The PDK used here is IHP SG13G2 with a modified .lib file: the timing, capacitance and power values were changed, while the .lef, .gds and wire RC files are unchanged. All results below are for the modified .lib, and differ from what the original PDK gives.

[config.mk]
export PLATFORM = ihp-sg13g2
export DESIGN_NAME = counter_timeout
export DESIGN_NICKNAME = d
export VERILOG_FILES = /design/src/rtl/genius_timer_pkg.sv /design/src/rtl/tick_prescaler.sv /design/src/rtl/counter_timeout.sv
export SDC_FILE = /design/constraint.sdc
export NUM_CORES = 1
export LEC_CHECK = 0
export BUFFER_PORTS_ARGS = -buffer_cell sg13g2_buf_2
export CORE_AREA = 18 18 81 84
export DETAILED_ROUTE_END_ITERATION = 8
export DIE_AREA = 0 0 99 102
export GPL_TIMING_DRIVEN = 0
export LIB_FILES = /design/modified/sg13g2_stdcell_typ_1p20V_25C.lib
export PLACE_DENSITY = 0.55
export SLEW_MARGIN = 5
export SYNTH_ARGS = -nofsm -noshare
export SYNTH_HDL_FRONTEND = slang
export SYNTH_SLANG_ARGS = --single-unit
[constraint.sdc]
create_clock -name CLKT -period 2.4 [get_ports CLKT]
set_clock_uncertainty 0.2 [all_clocks]
set_input_delay 0.24 -clock CLKT [delete_from_list [all_inputs] [get_ports CLKT]]
set_output_delay 0.24 -clock CLKT [all_outputs]
set_load 0.005 [all_outputs]
[src/rtl/genius_timer_pkg.sv]
// Shared encodings for the Genius player-response timer.
// State codes and MODE values used by counter_timeout.
package genius_timer_pkg;

  localparam logic [1:0] ST_IDLE    = 2'b00;
  localparam logic [1:0] ST_RUN     = 2'b01;
  localparam logic [1:0] ST_PAUSE   = 2'b10;
  localparam logic [1:0] ST_EXPIRED = 2'b11;

  typedef enum logic [1:0] {
    S_IDLE    = ST_IDLE,
    S_RUN     = ST_RUN,
    S_PAUSE   = ST_PAUSE,
    S_EXPIRED = ST_EXPIRED
  } state_e;

  localparam logic MODE_ONESHOT = 1'b0;
  localparam logic MODE_RELOAD  = 1'b1;

endpackage

[src/rtl/tick_prescaler.sv]
// Divides CLKT into ticks: one tick every PRESCALE running cycles.
// Ports: CLKT, R (async high), run, clr (sync zero) -> tick.
module tick_prescaler #(
  parameter int PRESCALE = 1
) (
  input  logic CLKT,
  input  logic R,
  input  logic run,
  input  logic clr,
  output logic tick
);

  localparam int PW = $clog2(PRESCALE) + 1;
  localparam logic [PW-1:0] TOP = PW'(PRESCALE - 1);

  logic [PW-1:0] cnt_q, cnt_d;
  logic          wrap;

  // With PRESCALE=1 the counter never leaves 0, so tick == run.
  assign wrap = (cnt_q == TOP);
  assign tick = run && wrap;

  always_comb begin
    cnt_d = cnt_q;
    if (clr)
      cnt_d = '0;
    else if (run)
      cnt_d = wrap ? '0 : cnt_q + PW'(1);
  end

  always_ff @(posedge CLKT or posedge R) begin
    if (R) cnt_q <= '0;
    else   cnt_q <= cnt_d;
  end

endmodule

[src/rtl/counter_timeout.sv]
// Genius player-response timer: counts ticks to a latched limit.
// In: CLKT R E RESTART MODE LIMIT; out: TEMPO end_time EXPIRED WARN BUSY.
module counter_timeout
  import genius_timer_pkg::*;
#(
  parameter int W          = 4,
  parameter int PRESCALE   = 1,
  parameter int WARN_TICKS = 2
) (
  input  logic         CLKT,
  input  logic         R,
  input  logic         E,
  input  logic         RESTART,
  input  logic         MODE,
  input  logic [W-1:0] LIMIT,
  output logic [W-1:0] TEMPO,
  output logic         end_time,
  output logic         EXPIRED,
  output logic         WARN,
  output logic         BUSY
);

  state_e       state_q, state_d;
  logic [W-1:0] tempo_q, tempo_d;
  logic [W-1:0] limit_q, limit_d;
  logic         end_q, end_d;
  logic         exp_q, exp_d;
  logic [W-1:0] lim_in;
  logic         active, run, clr, tick, last;
  logic [31:0]  lim32, wt32, th32;

  assign lim_in = (LIMIT == '0) ? W'(1) : LIMIT;
  assign active = (state_q == S_RUN) || (state_q == S_PAUSE);
  // The resume cycle in PAUSE counts, so an N-cycle pause
  // delays expiry by exactly N cycles.
  assign run    = active && E && !RESTART;
  assign clr    = RESTART || (state_q == S_IDLE);
  assign last   = (tempo_q == limit_q - W'(1));

  tick_prescaler #(
    .PRESCALE(PRESCALE)
  ) u_presc (
    .CLKT(CLKT),
    .R   (R),
    .run (run),
    .clr (clr),
    .tick(tick)
  );

  always_comb begin
    state_d = state_q;
    tempo_d = tempo_q;
    limit_d = limit_q;
    end_d   = 1'b0;
    exp_d   = exp_q;
    if (RESTART) begin
      tempo_d = '0;
      exp_d   = 1'b0;
      limit_d = lim_in;
      state_d = E ? S_RUN : S_IDLE;
    end else begin
      unique case (state_q)
        S_IDLE: begin
          if (E) begin
            state_d = S_RUN;
            limit_d = lim_in;
            tempo_d = '0;
          end
        end
        S_RUN, S_PAUSE: begin
          if (tick) begin
            state_d = S_RUN;
            if (last) begin
              tempo_d = '0;
              end_d   = 1'b1;
              if (MODE == MODE_ONESHOT) begin
                state_d = S_EXPIRED;
                exp_d   = 1'b1;
              end
            end else begin
              tempo_d = tempo_q + W'(1);
            end
          end else if (!E) begin
            state_d = S_PAUSE;
          end else begin
            state_d = S_RUN;
          end
        end
        S_EXPIRED: begin
          tempo_d = '0;
        end
        default: state_d = S_IDLE;
      endcase
    end
  end

  always_ff @(posedge CLKT or posedge R) begin
    if (R) begin
      state_q <= S_IDLE;
      tempo_q <= '0;
      limit_q <= W'(1);
      end_q   <= 1'b0;
      exp_q   <= 1'b0;
    end else begin
      state_q <= state_d;
      tempo_q <= tempo_d;
      limit_q <= limit_d;
      end_q   <= end_d;
      exp_q   <= exp_d;
    end
  end

  // Warning threshold saturates at 0 for short limits.
  assign lim32 = 32'(limit_q);
  assign wt32  = 32'(WARN_TICKS);
  assign th32  = (lim32 > wt32) ? lim32 - wt32 : '0;

  assign TEMPO    = tempo_q;
  assign end_time = end_q;
  assign EXPIRED  = exp_q;
  assign BUSY     = active;
  assign WARN     = active && (32'(tempo_q) >= th32);

endmodule

[ihp-sg13g2_excerpts/config.mk]
# From ihp-sg13g2/config.mk (excerpt)
# The design's config.mk overrides what is set with ?=.
export DONT_USE_CELLS += \
sg13g2_lgcp_1 \
sg13g2_sighold \
sg13g2_slgcp_1 \
sg13g2_dfrbp_2
export IO_PLACER_V ?= Metal2
export IO_PLACER_H ?= Metal3
export MIN_ROUTING_LAYER    ?= Metal2
export MAX_ROUTING_LAYER    ?= Metal5
[ihp-sg13g2_excerpts/tech.lef]
# From ihp-sg13g2/lef/sg13g2_tech.lef (excerpt)
LAYER Metal2
  TYPE ROUTING ;
  DIRECTION VERTICAL ;
  PITCH 0.48 ;
  WIDTH 0.20 ;
END Metal2
LAYER Metal3
  TYPE ROUTING ;
  DIRECTION HORIZONTAL ;
  PITCH 0.42 ;
  WIDTH 0.20 ;
END Metal3
LAYER Metal4
  TYPE ROUTING ;
  DIRECTION VERTICAL ;
  PITCH 0.48 ;
  WIDTH 0.20 ;
END Metal4
LAYER Metal5
  TYPE ROUTING ;
  DIRECTION HORIZONTAL ;
  PITCH 0.42 ;
  WIDTH 0.20 ;
END Metal5
# From ihp-sg13g2/lef/sg13g2_stdcell.lef (excerpt)
SITE CoreSite
  CLASS CORE ;
  SIZE 0.48 BY 3.78 ;
END CoreSite
[ihp-sg13g2_excerpts/setRC.tcl]
# From ihp-sg13g2/setRC.tcl (excerpt)
# kohm/um and pF/um, for estimates until the routed wires are extracted.
set_layer_rc -layer Metal2 -resistance 2.53519E-03 -capacitance 1.69121E-04
set_layer_rc -layer Metal3 -resistance 1.54329E-03 -capacitance 1.82832E-04
set_layer_rc -layer Metal4 -resistance 6.31424E-04 -capacitance 1.66454E-04
set_layer_rc -layer Metal5 -resistance 6.84051E-04 -capacitance 8.57431E-05
set_wire_rc -signal -resistance 2.07259E-03 -capacitance 1.73072E-04
set_wire_rc -clock -resistance 2.48603E-03 -capacitance 1.44812E-04
[ihp-sg13g2_excerpts/modified/cells.lib]
/* modified .lib (not the original values) */
/* Excerpt of the modified library that the flow read. Cells: for some kinds of gate, the type with
   the most total area after synthesis of the first run. It also covers part of the worst setup path
   after layout of the first run. Some of that path's arcs have their delay table, with only the
   index points near the path's slews and loads. Further tables are examples, with their first few
   index points only. Other cells, attributes and tables are omitted. */
/* /design/modified/sg13g2_stdcell_typ_1p20V_25C.lib (modified) */
library (sg13g2_stdcell_typ_1p20V_25C) {
  delay_model : table_lookup;
  capacitive_load_unit (1,pf);
  leakage_power_unit : "1pW";
  time_unit : "1ns";
  voltage_unit : "1V";
  input_threshold_pct_fall : 50;
  input_threshold_pct_rise : 50;
  nom_voltage : 1.2;
  output_threshold_pct_fall : 50;
  output_threshold_pct_rise : 50;
  slew_lower_threshold_pct_fall : 20;
  slew_lower_threshold_pct_rise : 20;
  slew_upper_threshold_pct_fall : 80;
  slew_upper_threshold_pct_rise : 80;
  power_lut_template (POWER_7x7ds1) {
    variable_1 : input_transition_time;
    variable_2 : total_output_net_capacitance;
  }
  lu_table_template (TIMING_DELAY_7x7ds1) {
    variable_1 : input_net_transition;
    variable_2 : total_output_net_capacitance;
  }
  power_lut_template (passive_POWER_7x1ds1) {
    variable_1 : input_transition_time;
  }
  cell (sg13g2_a21o_1) {
    area : 12.7008;
    cell_leakage_power : 126.637;
    pin (X) {
      direction : "output";
      function : "((A1*A2)+B1)";
      internal_power () {
        related_pin : "B1";
        rise_power (POWER_7x7ds1) {
          index_1 ("0.0186, 0.0966, 0.174");
          index_2 ("0.001, 0.0234");
          values ( \
            "0.00798356, 0.00851513", \
            "0.00752877, 0.00797991", \
            "0.00753782, 0.00783826" \
          );
        }
      }
    }
    pin (A1) {
      direction : "input";
      capacitance : 0.00241865;
    }
    pin (A2) {
      direction : "input";
      capacitance : 0.00249853;
    }
    pin (B1) {
      direction : "input";
      capacitance : 0.00234215;
    }
  }
  cell (sg13g2_a21oi_1) {
    area : 9.072;
    pin (Y) {
      direction : "output";
      function : "!((A1*A2)+B1)";
      timing () {
        related_pin : "A2";
        timing_sense : negative_unate;
        timing_type : combinational;
        cell_rise (TIMING_DELAY_7x7ds1) {
          index_1 ("0.0186, 0.0966, 0.174");
          index_2 ("0.001, 0.0234");
          values ( \
            "0.0708797, 0.240522", \
            "0.107231, 0.283332", \
            "0.129175, 0.319244" \
          );
        }
      }
    }
    pin (A1) {
      direction : "input";
      capacitance : 0.00268239;
    }
    pin (A2) {
      direction : "input";
      capacitance : 0.00271405;
    }
    pin (B1) {
      direction : "input";
      capacitance : 0.00256168;
    }
  }
  cell (sg13g2_and4_1) {
    area : 14.5152;
    cell_leakage_power : 145.833;
    pin (X) {
      direction : "output";
      function : "(A*B*C*D)";
      timing () {
        related_pin : "D";
        timing_sense : positive_unate;
        timing_type : combinational;
        cell_rise (TIMING_DELAY_7x7ds1) {
          index_1 ("0.0186, 0.0966, 0.174");
          index_2 ("0.001, 0.0234");
          values ( \
            "0.171793, 0.273693", \
            "0.206171, 0.308543", \
            "0.231421, 0.335079" \
          );
        }
      }
    }
    pin (A) {
      direction : "input";
      capacitance : 0.00265414;
    }
    pin (B) {
      direction : "input";
      capacitance : 0.00279528;
    }
    pin (C) {
      direction : "input";
      capacitance : 0.00279013;
    }
    pin (D) {
      direction : "input";
      capacitance : 0.00279905;
    }
  }
  cell (sg13g2_buf_2) {
    area : 9.072;
    cell_leakage_power : 150.682;
    pin (X) {
      direction : "output";
      function : "A";
      timing () {
        related_pin : "A";
        timing_sense : positive_unate;
        timing_type : combinational;
        cell_rise (TIMING_DELAY_7x7ds1) {
          index_1 ("0.0186, 0.0966, 0.174");
          index_2 ("0.001, 0.0468");
          values ( \
            "0.0616751, 0.138822", \
            "0.102859, 0.181195", \
            "0.129506, 0.209472" \
          );
        }
      }
    }
    pin (A) {
      direction : "input";
      capacitance : 0.00193825;
    }
  }
  cell (sg13g2_dfrbpq_1) {
    area : 48.9888;
    cell_leakage_power : 658.566;
    pin (Q) {
      direction : "output";
      function : "IQ";
      timing () {
        related_pin : "CLK";
        timing_sense : non_unate;
        timing_type : rising_edge;
        cell_rise (TIMING_DELAY_7x7ds1) {
          index_1 ("0.0186, 0.0966, 0.174");
          index_2 ("0.001, 0.0234, 0.039");
          values ( \
            "0.15006, 0.212694, 0.254277", \
            "0.186128, 0.249314, 0.291009", \
            "0.21077, 0.27384, 0.315524" \
          );
        }
      }
    }
    pin (CLK) {
      direction : "input";
      capacitance : 0.00207726;
      internal_power () {
        rise_power (passive_POWER_7x1ds1) {
          index_1 ("0.0186, 0.0966");
          values ( \
            "0.00983165, 0.00948784" \
          );
        }
      }
    }
    pin (D) {
      direction : "input";
      capacitance : 0.00106471;
    }
    pin (RESET_B) {
      direction : "input";
      capacitance : 0.00381499;
    }
    ff (IQ,IQN) {
      clear : "RESET_B'";
      clocked_on : "CLK";
      next_state : "D";
    }
  }
  cell (sg13g2_inv_1) {
    area : 5.4432;
    cell_leakage_power : 62.3732;
    pin (Y) {
      direction : "output";
      function : "!(A)";
      timing () {
        related_pin : "A";
        timing_sense : negative_unate;
        timing_type : combinational;
        cell_rise (TIMING_DELAY_7x7ds1) {
          index_1 ("0.0186, 0.0966");
          index_2 ("0.001, 0.0234, 0.039");
          values ( \
            "0.0187139, 0.0772562, 0.116605", \
            "0.0362484, 0.115915, 0.156831" \
          );
        }
      }
    }
    pin (A) {
      direction : "input";
      capacitance : 0.00306817;
    }
  }
  cell (sg13g2_mux2_1) {
    area : 18.144;
    cell_leakage_power : 310.387;
    pin (X) {
      direction : "output";
      function : "(!S*A0)+(S*A1)";
      timing () {
        related_pin : "A0";
        timing_sense : positive_unate;
        timing_type : combinational;
        cell_rise (TIMING_DELAY_7x7ds1) {
          index_1 ("0.0186, 0.0966");
          index_2 ("0.001, 0.0234");
          values ( \
            "0.103424, 0.195873", \
            "0.149915, 0.242799" \
          );
        }
      }
    }
    pin (A0) {
      direction : "input";
      capacitance : 0.00247469;
    }
    pin (A1) {
      direction : "input";
      capacitance : 0.0025673;
    }
    pin (S) {
      direction : "input";
      capacitance : 0.00449478;
    }
  }
  cell (sg13g2_nand3b_1) {
    area : 12.7008;
    pin (Y) {
      direction : "output";
      function : "!(!A_N*B*C)";
      timing () {
        related_pin : "C";
        timing_sense : negative_unate;
        timing_type : combinational;
        cell_rise (TIMING_DELAY_7x7ds1) {
          index_1 ("0.0186, 0.0966, 0.174");
          index_2 ("0.001, 0.0234");
          values ( \
            "0.0293039, 0.0893929", \
            "0.057778, 0.130058", \
            "0.0742585, 0.163193" \
          );
        }
      }
    }
    pin (A_N) {
      direction : "input";
      capacitance : 0.00231146;
    }
    pin (B) {
      direction : "input";
      capacitance : 0.00309201;
    }
    pin (C) {
      direction : "input";
      capacitance : 0.00310943;
    }
  }
  cell (sg13g2_nand4_1) {
    area : 10.8864;
    cell_leakage_power : 65.9317;
    pin (Y) {
      direction : "output";
      function : "!(A*B*C*D)";
      internal_power () {
        related_pin : "D";
        rise_power (POWER_7x7ds1) {
          index_1 ("0.0186, 0.0966, 0.174");
          index_2 ("0.001, 0.0234, 0.039");
          values ( \
            "0.0039557, 0.00389216, 0.00388762", \
            "0.003613, 0.00375115, 0.00366472", \
            "0.00365136, 0.00365682, 0.00369972" \
          );
        }
      }
    }
    pin (A) {
      direction : "input";
      capacitance : 0.00298587;
    }
    pin (B) {
      direction : "input";
      capacitance : 0.00313075;
    }
    pin (C) {
      direction : "input";
      capacitance : 0.00315023;
    }
    pin (D) {
      direction : "input";
      capacitance : 0.00311931;
    }
  }
  cell (sg13g2_nor3_1) {
    area : 9.072;
    cell_leakage_power : 76.0673;
    pin (Y) {
      direction : "output";
      function : "!(A+B+C)";
      timing () {
        related_pin : "A";
        timing_sense : negative_unate;
        timing_type : combinational;
        cell_rise (TIMING_DELAY_7x7ds1) {
          index_1 ("0.0186, 0.0966");
          index_2 ("0.001, 0.0234, 0.039");
          values ( \
            "0.0813726, 0.292138, 0.436871", \
            "0.10848, 0.321163, 0.466349" \
          );
        }
      }
    }
    pin (A) {
      direction : "input";
      capacitance : 0.00292065;
    }
    pin (B) {
      direction : "input";
      capacitance : 0.00293159;
    }
    pin (C) {
      direction : "input";
      capacitance : 0.0028118;
    }
  }
  cell (sg13g2_o21ai_1) {
    area : 9.072;
    cell_leakage_power : 113.976;
    pin (Y) {
      direction : "output";
      function : "!((A1+A2)*B1)";
      timing () {
        related_pin : "A1";
        timing_sense : negative_unate;
        timing_type : combinational;
        cell_rise (TIMING_DELAY_7x7ds1) {
          index_1 ("0.0186, 0.0966");
          index_2 ("0.001, 0.0234");
          values ( \
            "0.0909044, 0.304133", \
            "0.129674, 0.348204" \
          );
        }
      }
    }
    pin (A1) {
      direction : "input";
      capacitance : 0.00340527;
    }
    pin (A2) {
      direction : "input";
      capacitance : 0.00337401;
    }
    pin (B1) {
      direction : "input";
      capacitance : 0.00324173;
    }
  }
  cell (sg13g2_or2_1) {
    area : 9.072;
    cell_leakage_power : 86.1713;
    pin (X) {
      direction : "output";
      function : "(A+B)";
      timing () {
        related_pin : "A";
        timing_sense : positive_unate;
        timing_type : combinational;
        cell_rise (TIMING_DELAY_7x7ds1) {
          index_1 ("0.0186, 0.0966");
          index_2 ("0.001, 0.0234");
          values ( \
            "0.055803, 0.121118", \
            "0.0925951, 0.158428" \
          );
        }
      }
    }
    pin (A) {
      direction : "input";
      capacitance : 0.00239469;
    }
    pin (B) {
      direction : "input";
      capacitance : 0.00222821;
    }
  }
  cell (sg13g2_xnor2_1) {
    area : 14.5152;
    cell_leakage_power : 204.505;
    pin (Y) {
      direction : "output";
      function : "!(A^B)";
      timing () {
        related_pin : "A";
        timing_sense : non_unate;
        timing_type : combinational;
        cell_rise (TIMING_DELAY_7x7ds1) {
          index_1 ("0.0186, 0.0966, 0.174");
          index_2 ("0.001, 0.0234");
          values ( \
            "0.0614676, 0.210649", \
            "0.0925897, 0.246999", \
            "0.111923, 0.278395" \
          );
        }
      }
    }
    pin (A) {
      direction : "input";
      capacitance : 0.00494718;
    }
    pin (B) {
      direction : "input";
      capacitance : 0.00447771;
    }
  }
}
The following results are with the modified .lib, not the original.
# Yosys cells after proc, flatten, opt, wreduce, memory -nomap -nowiden
# Cells that the tools add are included.
dict set report totals {
  latch_bits 0
  romBits 0
  mem_count 0
  output_inout_bits 8
  mem_bits_rw 0
  elab_cells 71
  regBits 13
  in_bits 9
}
dict set report op_classes {
  eq_ne 7
  muxes 30
  shifts 0
  n_reduce_logical 21
  n_bitwise 1
  addsub 4
  magnitude_cmp 2
  n_mul 0
  n_div 0
}
# op count
set ops {}
lappend ops {{>= comparator 4 x 32 -> 1 bit} 1}
lappend ops {{two-way mux 32 bit} 1}
lappend ops {{two-way mux 4 bit} 8}
lappend ops {{two-way mux 1 bit} 13}
lappend ops {{two-way mux 2 bit} 6}
lappend ops {{case mux 4 bit (3 select lines)} 1}
lappend ops {{nonzero test 2 bit} 6}
lappend ops {{!= test 3 bit, second input constant} 2}
lappend ops {{AND reduction 2 bit} 3}
lappend ops {{subtractor 4 x 2 -> 5 bit, second input constant} 1}
lappend ops {{adder 4 x 1 -> 4 bit, second input constant} 1}
lappend ops {{equality test 2 bit, second input constant} 2}
lappend ops {{equality test 4 bit} 1}
lappend ops {{greater-than comparator 4 x 2 -> 1 bit, second input constant} 1}
lappend ops {{logical AND 1 bit} 4}
lappend ops {{logical NOT 4 bit} 1}
lappend ops {{case mux 2 bit (2 select lines)} 1}
lappend ops {{AND reduction 4 bit} 1}
lappend ops {{subtractor 4 x 1 -> 4 bit, second input constant} 1}
lappend ops {{nonzero test 3 bit} 1}
lappend ops {{equality test 2 x 1 -> 1 bit, second input constant} 1}
lappend ops {{logical NOT 2 bit} 1}
lappend ops {{logical OR 1 bit} 2}
lappend ops {{!= test 2 bit, second input constant} 1}
lappend ops {{other kinds (4)} 4}

# Logic depth before layout (Yosys ltp)
# Gate-level depths: netlist of the first run.
dict set report depth {
  depth_word 8
  depth_mapped 7
  mapped_depth_nobuf 5
}

# Modules after synthesis
# From an unflattened synthesis of the first run, not the netlist that was laid out.
dict set report hier_totals {
  cells_unflattened 102
  area_unflattened_um2 1574.9
}
# module area_each_um2 seq_area_each_um2 instances cells_per_inst
set by_module_without_submodules {}
lappend by_module_without_submodules {counter_timeout 1567.6 587.9 1 101}
lappend by_module_without_submodules {tick_prescaler 7.3 0.0 1 1}

# Worst setup path after synthesis of the first run
# OpenSTA, ideal clock, no wires.
dict set report synth_timing {
  path_kind {register to output}
  from {reg tempo_q[1], in the netlist TEMPO[1]}
  to {out WARN}
  arrival_ps 835
  slack_ps 1125
  path_stages_with_launch 7
  t_required_ps 1960
  n_path_buf 1
  path_cell_list {dfrbpq_1 -> buf_2 -> nand2_1 -> a21oi_1 -> a22oi_1 -> nand3b_1 -> and4_1}
}
dict set report synth_via {
  elab_chain_cells 2
}
# item line
set synth_lines {}
lappend synth_lines {{from (decl)} counter_timeout.sv:24} ;# logic [W-1:0] tempo_q, tempo_d;
lappend synth_lines {{from (signal assigned)} counter_timeout.sv:106} ;# tempo_q <= tempo_d;
lappend synth_lines {{>= comparator 4 x 32 -> 1 bit} counter_timeout.sv:122} ;# assign WARN = active && (32'(tempo_q) >= th32);
lappend synth_lines {{logical AND 1 bit} counter_timeout.sv:122}
lappend synth_lines {{to (decl)} counter_timeout.sv:19} ;# output logic WARN,
# Every way passes these cells.

# Final worst setup path of the first run
dict set report layout_timing {
  from {reg limit_q[1]}
  to {out WARN}
}
dict set report layout_via {
  elab_chain_cells 4
  word_cells_on_any_way 5
  cone_classes {1 x add/sub; 2 x order compare; 1 x mux; 1 x reduce/logical}
}
# item line
set layout_lines {}
lappend layout_lines {{from (decl)} counter_timeout.sv:25} ;# logic [W-1:0] limit_q, limit_d;
lappend layout_lines {{from (signal assigned)} counter_timeout.sv:107} ;# limit_q <= limit_d;
lappend layout_lines {{subtractor 4 x 2 -> 5 bit or greater-than comparator 4 x 2 -> 1 bit (tied branches)} counter_timeout.sv:116} ;# assign th32 = (lim32 > wt32) ? lim32 - wt32 : '0;
lappend layout_lines {{two-way mux 32 bit *} counter_timeout.sv:116}
lappend layout_lines {{>= comparator 4 x 32 -> 1 bit *} counter_timeout.sv:122}
lappend layout_lines {{logical AND 1 bit *} counter_timeout.sv:122}
# Every way passes the cells marked *; elsewhere a longest branch is shown, timed or not.

# The excerpt's cells in the synthesized netlist of the first run
# lib_cell count total_area_um2
set synth_cell_usage {}
lappend synth_cell_usage {dfrbpq_1 12 587.9}
lappend synth_cell_usage {a21o_1 6 76.2}
lappend synth_cell_usage {nand4_1 7 76.2}
lappend synth_cell_usage {nor3_1 8 72.6}
lappend synth_cell_usage {buf_2 6 54.4}
lappend synth_cell_usage {mux2_1 3 54.4}
lappend synth_cell_usage {inv_1 7 38.1}
lappend synth_cell_usage {nand3b_1 3 38.1}
lappend synth_cell_usage {a21oi_1 4 36.3}
lappend synth_cell_usage {xnor2_1 2 29.0}
lappend synth_cell_usage {o21ai_1 3 27.2}
lappend synth_cell_usage {or2_1 2 18.1}
lappend synth_cell_usage {and4_1 1 14.5}
lappend synth_cell_usage {{types not in the excerpt (12)} 40 366.4}
lappend synth_cell_usage {total 104 1489.5}

# Cell delays on the worst setup path of the routed design of the first run
# Loads are pin plus wire capacitance. Wire resistance can move a delay away from a plain table lookup.
dict set report layout_launch {
  path_kind {register to output}
  launch_clock_arrival_ns 0.1700
}
# lib_cell arc edges input_wire_delay_ns in_slew_ns fanout output_load_pF cell_delay_ns out_arrival_ns
set layout_arcs {}
lappend layout_arcs {dfrbpq_1 {CLK -> Q} {rise -> rise} 0.0000 0.0627 1 0.0024 0.1744 0.3444}
lappend layout_arcs {buf_2 {A -> X} {rise -> rise} 0.0000 0.0213 2 0.0077 0.0744 0.4188}
lappend layout_arcs {buf_1 {A -> X} {rise -> rise} 0.0001 0.0299 8 0.0347 0.1666 0.5855}
lappend layout_arcs {nand2_1 {A -> Y} {rise -> fall} 0.0004 0.1614 1 0.0033 0.0716 0.6575}
lappend layout_arcs {a21oi_1 {A2 -> Y} {fall -> rise} 0.0000 0.0514 2 0.0112 0.1649 0.8224}
lappend layout_arcs {a22oi_1 {A2 -> Y} {rise -> fall} 0.0001 0.1524 2 0.0092 0.1728 0.9953}
lappend layout_arcs {nand3b_1 {C -> Y} {fall -> rise} 0.0001 0.1143 1 0.0050 0.0752 1.0706}
lappend layout_arcs {and4_1 {D -> X} {rise -> rise} 0.0000 0.0542 1 0.0075 0.2172 1.2879}
lappend layout_arcs {buf_2 {A -> X} {rise -> rise} 0.0001 0.0731 1 0.0075 0.1015 1.3895}
dict set report layout_path_end {
  arrival_ns 1.3896
  t_required_ns 1.9600
  slack_ns 0.5704
}

The following results are with the modified .lib, not the original.
==> metrics.md, run 1 <==
| Metric | Value |
|---|---|
| Port Buf Inserts | `15` |
| Placeable Area | `4010 sq um` |
| Sequential Area | `588 sq um` |
| Initial antenna violation count | `0` |
| Starting DRT DRC Count | `45` |
| PwrDens | `266 nW/um^2` |
| Synth cell types | `25` |
| Dpl ws | `0.791 ns` |
| Hold Path Stages | `3` |
| RSZ-0062 raised after global routing | `false` |
| Crit start category | `register` |
| Root Driver | `buf_2` |
| CTS clk-pin slew, worst paths | `0.06 ns` |
| Placed cell area | `1660 sq um` |
| CTS tree | `built` |
| VDD IR max | `0.00204 V` |
| R2R cell count | `5` |
| HPWL after DPL | `2270 um` |
| Crit Path Class | `register to output port` |
| Synthesized flop and latch total | `12` |
| Design Area, Final | `1690 sq um` |
| Via Count | `778` |
| Synthesized area | `1490 sq um` |
| Post-route minimum period | `1.83 ns` |
| Worst setup EP type | `output port` |
| Top_reg_cell synth | `dfrbpq_1` |
| Clock insertion delay at the later pin of the skew report | `0.17 ns` |
| # placed instances | `124` |
| Area leader, netlist | `dfrbpq_1` |
| Crit-path slowest cell | `and4_1` |
| Crit-path max FO | `8` |
| Post-Route WL | `2850 um` |
| Max_slew headroom | `87.4%` |
| Hold violation total from the final report | `0` |
| All-layer global routing usage | `4.20%` |
| Postcts setup bufs | `0` |
| Vias in the first global route | `782` |
| GP Congestion | `0.465` |
| CTS H-Tree Depth | `1` |
| # DRC | `0` |
| Nets@finish | `138` |
| Final hold slack | `0.0825 ns` |
| Finished Layout Cells | `127` |
| Mapped Cells | `104` |
| DIE AREA | `10,100 sq um` |
| Largest net degree at the start of global routing | `9` |
| Setup_tns | `0 ns` |
| Count leader, synth | `dfrbpq_1` |
| Most common library cells after synthesis | `dfrbpq_1, nor2_1, nor3_1` |
| WP data arrival | `1.39 ns` |
| Routed length per placed instance | `22.4 um` |
| Setup violators final | `0` |
| Hold-fix buffers at CTS | `0` |
| Average cell area after synthesis | `14.3 sq um` |
| Post-route clock period utilization | `76.2%` |
| Final core occ | `42.1%` |
| Outcome | `finished clean` |
| Yosys top cell area share | `39.5%` |
| Max-cap viol count | `0` |
| Crit-path most repeated cell | `buf_2` |
| Worst slew pin tran | `0.315 ns` |
| I/O Pins | `17` |
| Row count | `17` |
| Critical Path, Cell by Cell | `buf_2, buf_1, nand2_1, a21oi_1, a22oi_1, nand3b_1, and4_1, buf_2` |
| Deepest clock path buffer count | `2` |
| HP Class | `primary input to register` |
| Grt ovf | `0` |
| Vias per cell | `6.13` |
| Cts repair resizes | `0` |
| Max Freq | `547 MHz` |
| Tap Cells | `0` |
| Fillers | `267` |
| Die Span Y | `102 um` |
| Worst EP required | `1.96 ns` |
| Area growth from synthesis to layout | `13.4%` |
| Share of layout cells above drive strength 1 | `19.7%` |
| Ant diodes | `0` |
| Max-slew violation count | `0` |
| Total chip power | `0.449 mW` |
| First-pass GRT wire length | `4740 um` |
| LEAKAGE | `113 nW` |
| Starting Density | `37.1%` |
| Register area share after synthesis | `39.5%` |
| Width of the die | `99 um` |
| Max-fanout violation count | `0` |
| Worst path max stage delay | `0.22 ns` |
| Footprint of the multi-input gates | `787 sq um` |
| Setup ws final | `0.570 ns` |
| Drt first pass iters | `4` |
| Synth top area cells | `dfrbpq_1, nand4_1, a21o_1, nor3_1, nand3_1` |
| Antenna viol nets, final | `0` |
| TritonCTS Buffers | `3` |
| Synth Net Count | `113` |
| YS warnings | `1` |
| Clock tree sinks | `12` |
[power by group]
part	switching (mW)	internal (mW)
clock	0.0341	0.0383
combinational	0.0528	0.0639
sequential	0.00655	0.253
[final cells by class]
cell class / instances / share of cell area, %
clock buffers: 3 / 1.61
plain buffers: 9 / 4.51
repair buffers: 20 / 10.2
flip-flops and latches: 12 / 34.8
multi-input cells: 76 / 46.6
inverters: 7 / 2.26
[cells in the final DEF (no fill, tap or decap), types with 2 or more instances in the layout]
| cell | n |
|---|---|
| buf_2 | 24 |
| buf_1 | 8 |
| nor3_1 | 8 |
| nand2b_1 | 5 |
| xnor2_1 | 2 |
| a21o_1 | 6 |
| nor2_1 | 8 |
| mux2_1 | 3 |
| a21oi_1 | 4 |
| nand3b_1 | 3 |
| inv_1 | 7 |
| nand2_1 | 4 |
| or2_1 | 2 |
| o21ai_1 | 3 |
| a22oi_1 | 4 |
| nand4_1 | 7 |
| nor2b_1 | 3 |
| nand3_1 | 7 |
| xor2_1 | 2 |
| dfrbpq_1 | 12 |
[state kept, by name (all words and copies together) (netlist names)]
register and count:
TEMPO 4, limit_q 4, state_q 2, EXPIRED 1, end_time 1
[critical path, delay by kind of cell (launching register included)]
| kind | cells | cell delay (ns) |
|---|---|---|
| flip-flops | 1 | 0.17 |
| buffers and inverters | 3 | 0.34 |
| AO/OA/AOI/OAI | 2 | 0.33 |
| AND/OR/NAND/NOR | 3 | 0.37 |
[kinds of logic after synthesis]
kind of cell,Yosys count,synth area share [%]
compound gates,17,12.3
xor+xnor,4,3.90
mux,3,3.65
simple gates,52,33.0
flops,12,39.5
buf+inv,16,7.67
[path summary, 6_finish.rpt]
| kind | startpoint | endpoint | slack, ns |
|---|---|---|---|
| hold / removal | LIMIT[0] | limit_q[0]$_DFFE_PP1P_ | 0.08 |
| setup reg to reg | state_q[0]$_DFFE_PP0P_ | TEMPO[1]$_DFFE_PP0P_ | 0.95 |
| min in group asynchronous | R | limit_q[0]$_DFFE_PP1P_ | 0.20 |
| max in group asynchronous | R | end_time$_DFF_PP0_ | 1.68 |
| hold reg to reg | EXPIRED$_DFFE_PP0P_ | EXPIRED$_DFFE_PP0P_ | 0.10 |
| setup / recovery | limit_q[1]$_DFFE_PP0P_ | WARN | 0.57 |
[layer usage]
layer	vias up	track usage [%]	routed length (um)
Metal4	0	0	81
Metal3	14	5.43	1060
Metal1	419	-	-
Metal5	-	0	0
Metal2	345	12.1	1700
No activity file was read; power rests on OpenSTA's default activity.
==> inputs of run 2 (changes only) <==
- PLACE_DENSITY: 0.55 -> 0.58
- clock period: 2.4 -> 1.65 ns (I/O delays scaled with it)
The following results are with the modified .lib, not the original.
==> run 2 against run 1 <==
- cell area rose by 2.4%
- cell count unchanged
- clock-buffer cell count unchanged
- utilization is 1.0 points higher
- power grew 48%
- setup slack got worse by 0.44 ns
- first-iteration DRC count is 22% higher
- critical path type unchanged
- critical endpoint unchanged
==> metrics.md, run 2 (same netlist as run 1, synthesis figures left out) <==
| Metric | Value |
|---|---|
| Setup ws final | `0.132 ns` |
| Area growth from synthesis to layout | `16.1%` |
| Setup_tns | `0 ns` |
| PwrDens | `385 nW/um^2` |
| Crit-path slowest cell | `dfrbpq_1` |
| Max-cap viol count | `0` |
| Root Driver | `buf_2` |
| Initial antenna violation count | `0` |
| TritonCTS Buffers | `3` |
| Max_slew headroom | `87.2%` |
| Post-route minimum period | `1.52 ns` |
| Vias per cell | `5.91` |
| GP Congestion | `0.472` |
| Via Count | `751` |
| # DRC | `0` |
| WL Metal4 | `38 um` |
| Postcts setup bufs | `0` |
| DIE AREA | `10,100 sq um` |
| Routed length per placed instance | `22.1 um` |
| Fillers | `267` |
| I/O Pins | `17` |
| Critical Path, Cell by Cell | `buf_2, buf_8, nand2_2, a21oi_2, a22oi_1, nand3b_1, and4_1, buf_2` |
| Starting Density | `37.1%` |
| RSZ-0062 raised after global routing | `false` |
| Total chip power | `0.665 mW` |
| Setup violators final | `0` |
| Worst path max stage delay | `0.18 ns` |
| Ant diodes | `0` |
| Clock tree sinks | `12` |
| Die Span Y | `102 um` |
| Drt first pass iters | `4` |
| Worst EP required | `1.28 ns` |
| Most common cell after layout, fill and taps aside | `buf_2` |
| Crit Path Class | `register to output port` |
| CTS H-Tree Depth | `1` |
| Hold violation total from the final report | `0` |
| LEAKAGE | `112 nW` |
| Final core occ | `43.1%` |
| Max Freq | `659 MHz` |
| WL Metal2 | `1690 um` |
| Post-Route WL | `2800 um` |
| All-layer global routing usage | `4.26%` |
| Crit start category | `register` |
| Crit-path max FO | `8` |
| Final hold slack | `0.0134 ns` |
| Row count | `17` |
| WP data arrival | `1.15 ns` |
| Post-route clock period utilization | `92.0%` |
| Starting DRT DRC Count | `55` |
| Port Buf Inserts | `15` |
| Outcome | `finished clean` |
| Worst setup EP type | `output port` |
| Nets@finish | `138` |
| Clock insertion delay at the later pin of the skew report | `0.18 ns` |
| Tap Cells | `0` |
| Metal3 wire len | `1080 um` |
| VDD IR max | `0.00182 V` |
| Vias in the first global route | `780` |
| HP Class | `primary input to register` |
| Dpl ws | `0.106 ns` |
| First-pass GRT wire length | `4720 um` |
| Placeable Area | `4010 sq um` |
| CTS tree | `built` |
| Antenna viol nets, final | `0` |
| Max-slew violation count | `0` |
| Max-fanout violation count | `0` |
| Share of layout cells above drive strength 1 | `22.8%` |
| Worst slew pin tran | `0.321 ns` |
| CTS clk-pin slew, worst paths | `0.07 ns` |
| Grt ovf | `0` |
| Largest net degree at the start of global routing | `9` |
| Width of the die | `99 um` |
| Highest-count cells in the layout ignoring fill and taps | `buf_2, dfrbpq_1, nor3_1` |
| Deepest clock path buffer count | `2` |
| Crit-path most repeated cell | `buf_2` |
| HPWL after DPL | `2170 um` |
==> run 2: worst max-delay path: cells and delay by family (launching register included) <==
family	cells	cell delay [ns]
AO/OA/AOI/OAI	2	0.25
flip-flops	1	0.18
buffers and inverters	3	0.26
AND/OR/NAND/NOR	3	0.29
==> run 2: metal layers <==
metal	GRT usage [%]	part of all wire, %	vias to the layer above
Metal1	-	-	420
Metal2	12.1	60	324
Metal3	5.61	38	7
Metal4	0	1.4	0
Metal5	0	0	-
==> run 2: worst paths after layout <==
check | to | slack, ns | startpoint | cells after the start
max in group asynchronous | EXPIRED$_DFFE_PP0P_ | 1.00 | R | 3
min | state_q[1]$_DFFE_PP0P_ | 0.01 | MODE | 4
max reg2reg | TEMPO[3]$_DFFE_PP0P_ | 0.25 | state_q[1]$_DFFE_PP0P_ | 5
min in group asynchronous | limit_q[0]$_DFFE_PP1P_ | 0.11 | R | 3
max | WARN | 0.13 | limit_q[1]$_DFFE_PP0P_ | 8
min reg2reg | EXPIRED$_DFFE_PP0P_ | 0.09 | EXPIRED$_DFFE_PP0P_ | 2
==> run 2: power by group <==
| group | switching (mW) | internal [mW] |
|---|---|---|
| combinational | 0.0748 | 0.102 |
| clock | 0.0524 | 0.0558 |
| sequential | 0.0126 | 0.368 |
==> run 2: timing repair <==
action	4_1_cts	5_1_grt
cloned	0	0
pin swaps	1	5
endpoints found under the hold margin	1	0
setup endpoints to repair	1	1
hold buffers	1	0
resized for setup	2	5
==> run 2: layout make-up <==
type	count	area, sq um	area share [%]
clock buffers	3	27.2	1.57
flip-flops and latches	12	588	34.0
multi-input cells	76	804	46.5
plain buffers	8	67.1	3.88
repair buffers	21	205	11.9
inverters	7	38.1	2.20
==> run 2: through the flow <==
stage	cells	instance area [sq um]
6_report	127	1730
3_5_place_dp	124	1660
5_1_grt	127	1730
2_1_floorplan	104	1490
3_3_place_gp	119	1630
4_1_cts	128	1710
==> inputs of run 3 (changes only) <==
- HOLD_SLACK_MARGIN: not set -> 0.15
The following results are with the modified .lib, not the original.
==> run 3 against run 2 <==
- critical path depth unchanged
- worst hold slack better by 0.14 ns
- wire length up 6.6%
- sequential cell count unchanged
- clock-buffer cell count unchanged
- sequential share of layout area down 3.3 points
- clock power about the same
- setup slack about the same
- first-iteration DRC count up 22%
- fmax about the same
- largest cell class unchanged
- largest power group unchanged
==> metrics.md, run 3 (same netlist as run 1, synthesis figures left out) <==
| Metric | Value |
|---|---|
| Worst EP required | `1.28 ns` |
| I/O Pins | `17` |
| Crit start category | `register` |
| Vias per cell | `5.76` |
| Max Freq | `659 MHz` |
| Width of the die | `99 um` |
| Comb power frac | `29.1%` |
| First-pass GRT wire length | `5060 um` |
| CTS clk-pin slew, worst paths | `0.07 ns` |
| WL Metal4 | `84 um` |
| Port Buf Inserts | `15` |
| PwrDens | `361 nW/um^2` |
| HP Class | `primary input to register` |
| Most common cell after layout, fill and taps aside | `buf_2` |
| Grt ovf | `0` |
| Nets@finish | `149` |
| Max-cap viol count | `0` |
| WL Metal2 | `1770 um` |
| Worst setup EP type | `output port` |
| Starting DRT DRC Count | `67` |
| Crit-path max FO | `8` |
| Routed length per placed instance | `21.6 um` |
| Share of layout cells above drive strength 1 | `21.7%` |
| Largest net degree at the start of global routing | `9` |
| Crit Path Class | `register to output port` |
| Post-Route WL | `2990 um` |
| Setup violators final | `0` |
| Clock tree sinks | `12` |
| LEAKAGE | `107 nW` |
| RSZ-0062 raised after global routing | `true` |
| Initial antenna violation count | `0` |
| Metal2 usage | `13.2%` |
| Vias in the first global route | `836` |
| Max_slew headroom | `90.5%` |
| Via Count | `795` |
| Sw Ratio | `20.8%` |
| Total chip power | `0.690 mW` |
| Area growth from synthesis to layout | `28.5%` |
| GP Congestion | `0.472` |
| Root Driver | `buf_2` |
| P_int | `0.547 mW` |
| Tap Cells | `0` |
| WP data arrival | `1.15 ns` |
| Ant diodes | `0` |
| Post-route minimum period | `1.52 ns` |
| All-layer global routing usage | `4.53%` |
| Setup ws final | `0.132 ns` |
| Highest-count cells in the layout ignoring fill and taps | `buf_2, dfrbpq_1, dlygate4sd3_1, nor3_1` |
| GR Util Metal4 | `0%` |
| Deepest clock path buffer count | `2` |
| Max-fanout violation count | `0` |
| CTS tree | `built` |
| Clock power frac | `15.8%` |
| Seq pwr share | `55.1%` |
| Hold violation total from the final report | `0` |
| VDD IR max | `0.00185 V` |
| Clock insertion delay at the later pin of the skew report | `0.18 ns` |
| Outcome | `finished clean` |
| CTS H-Tree Depth | `1` |
| Placeable Area | `4010 sq um` |
| Postcts setup bufs | `0` |
| Metal3 wire len | `1130 um` |
| Drt first pass iters | `4` |
| Die Span Y | `102 um` |
| DIE AREA | `10,100 sq um` |
| Row count | `17` |
| # DRC | `0` |
| Worst slew pin tran | `0.239 ns` |
| HPWL after DPL | `2170 um` |
| Metal3 GRT Util | `5.72%` |
| Dpl ws | `0.106 ns` |
| Busiest grt layer | `Metal2` |
| Antenna viol nets, final | `0` |
| TritonCTS Buffers | `3` |
| Post-route clock period utilization | `92.0%` |
| Starting Density | `37.1%` |
| Net Switching | `0.143 mW` |
| Max-slew violation count | `0` |
==> run 3: routing by layer <==
metal | up-vias | share of wire (%)
Metal2 | 336 | 59
Metal4 | 0 | 2.8
Metal5 | - | 0
Metal3 | 16 | 38
Metal1 | 443 | -
==> run 3: what timing repair did <==
item,4_1_cts,5_1_grt
resized for setup,2,6
pin swaps,1,5
hold buffers,12,0
endpoints found under the setup margin,1,2
endpoints found under the hold margin,12,0
==> run 3: worst max-delay path, cell delays in order (launching register included) <==
cell,delay (ns)
dfrbpq_1,0.18
buf_2,0.08
buf_8,0.09
nand2_2,0.04
a21oi_2,0.10
a22oi_1,0.15
nand3b_1,0.07
and4_1,0.18
buf_2,0.09
==> run 3: power by group through the flow <==
stage	sequential, mW	clock, mW	combinational (mW)
finish	0.380	0.109	0.201
global route	0.382	0.119	0.221
CTS	0.378	0.111	0.196
detailed placement	0.384	0	0.168
global placement	0.384	0	0.160
floorplan	0.382	0	0.121
==> run 3: worst paths after layout <==
kind	cells after the start	to	slack [ns]	startpoint
hold / removal	5	TEMPO[1]$_DFFE_PP0P_	0.16	RESTART
min in group asynchronous	4	limit_q[0]$_DFFE_PP1P_	0.52	R
max in group asynchronous	4	EXPIRED$_DFFE_PP0P_	0.59	R
setup reg to reg	5	limit_q[0]$_DFFE_PP1P_	0.18	state_q[1]$_DFFE_PP0P_
setup / recovery	8	WARN	0.13	limit_q[1]$_DFFE_PP0P_
hold reg to reg	1	TEMPO[3]$_DFFE_PP0P_	0.19	TEMPO[3]$_DFFE_PP0P_
==> run 3: through the flow <==
| stage | util, % | setup TNS [ns] | hold WS, ns | area (sq um) | cells |
|---|---|---|---|---|---|
| global route | 47.7 | -0.00414 | 0.190 | 1910 | 138 |
| finish | 47.7 | 0 | 0.155 | 1910 | 138 |
| floorplan | - | 0 | 0.0767 | 1490 | 104 |
| global placement | 40.5 | 0 | 0.0827 | 1630 | 119 |
| detailed placement | 41.4 | 0 | 0.0845 | 1660 | 124 |
| CTS | 47.2 | 0 | 0.151 | 1890 | 139 |
==> run 3: final cells by class <==
cell class,count,area [sq um]
fill,255,2100
multi-input combinational,76,809
sequential,12,588
timing repair buffer,32,385
buffer,8,67.1
inverter,7,38.1
clock buffer,3,27.2
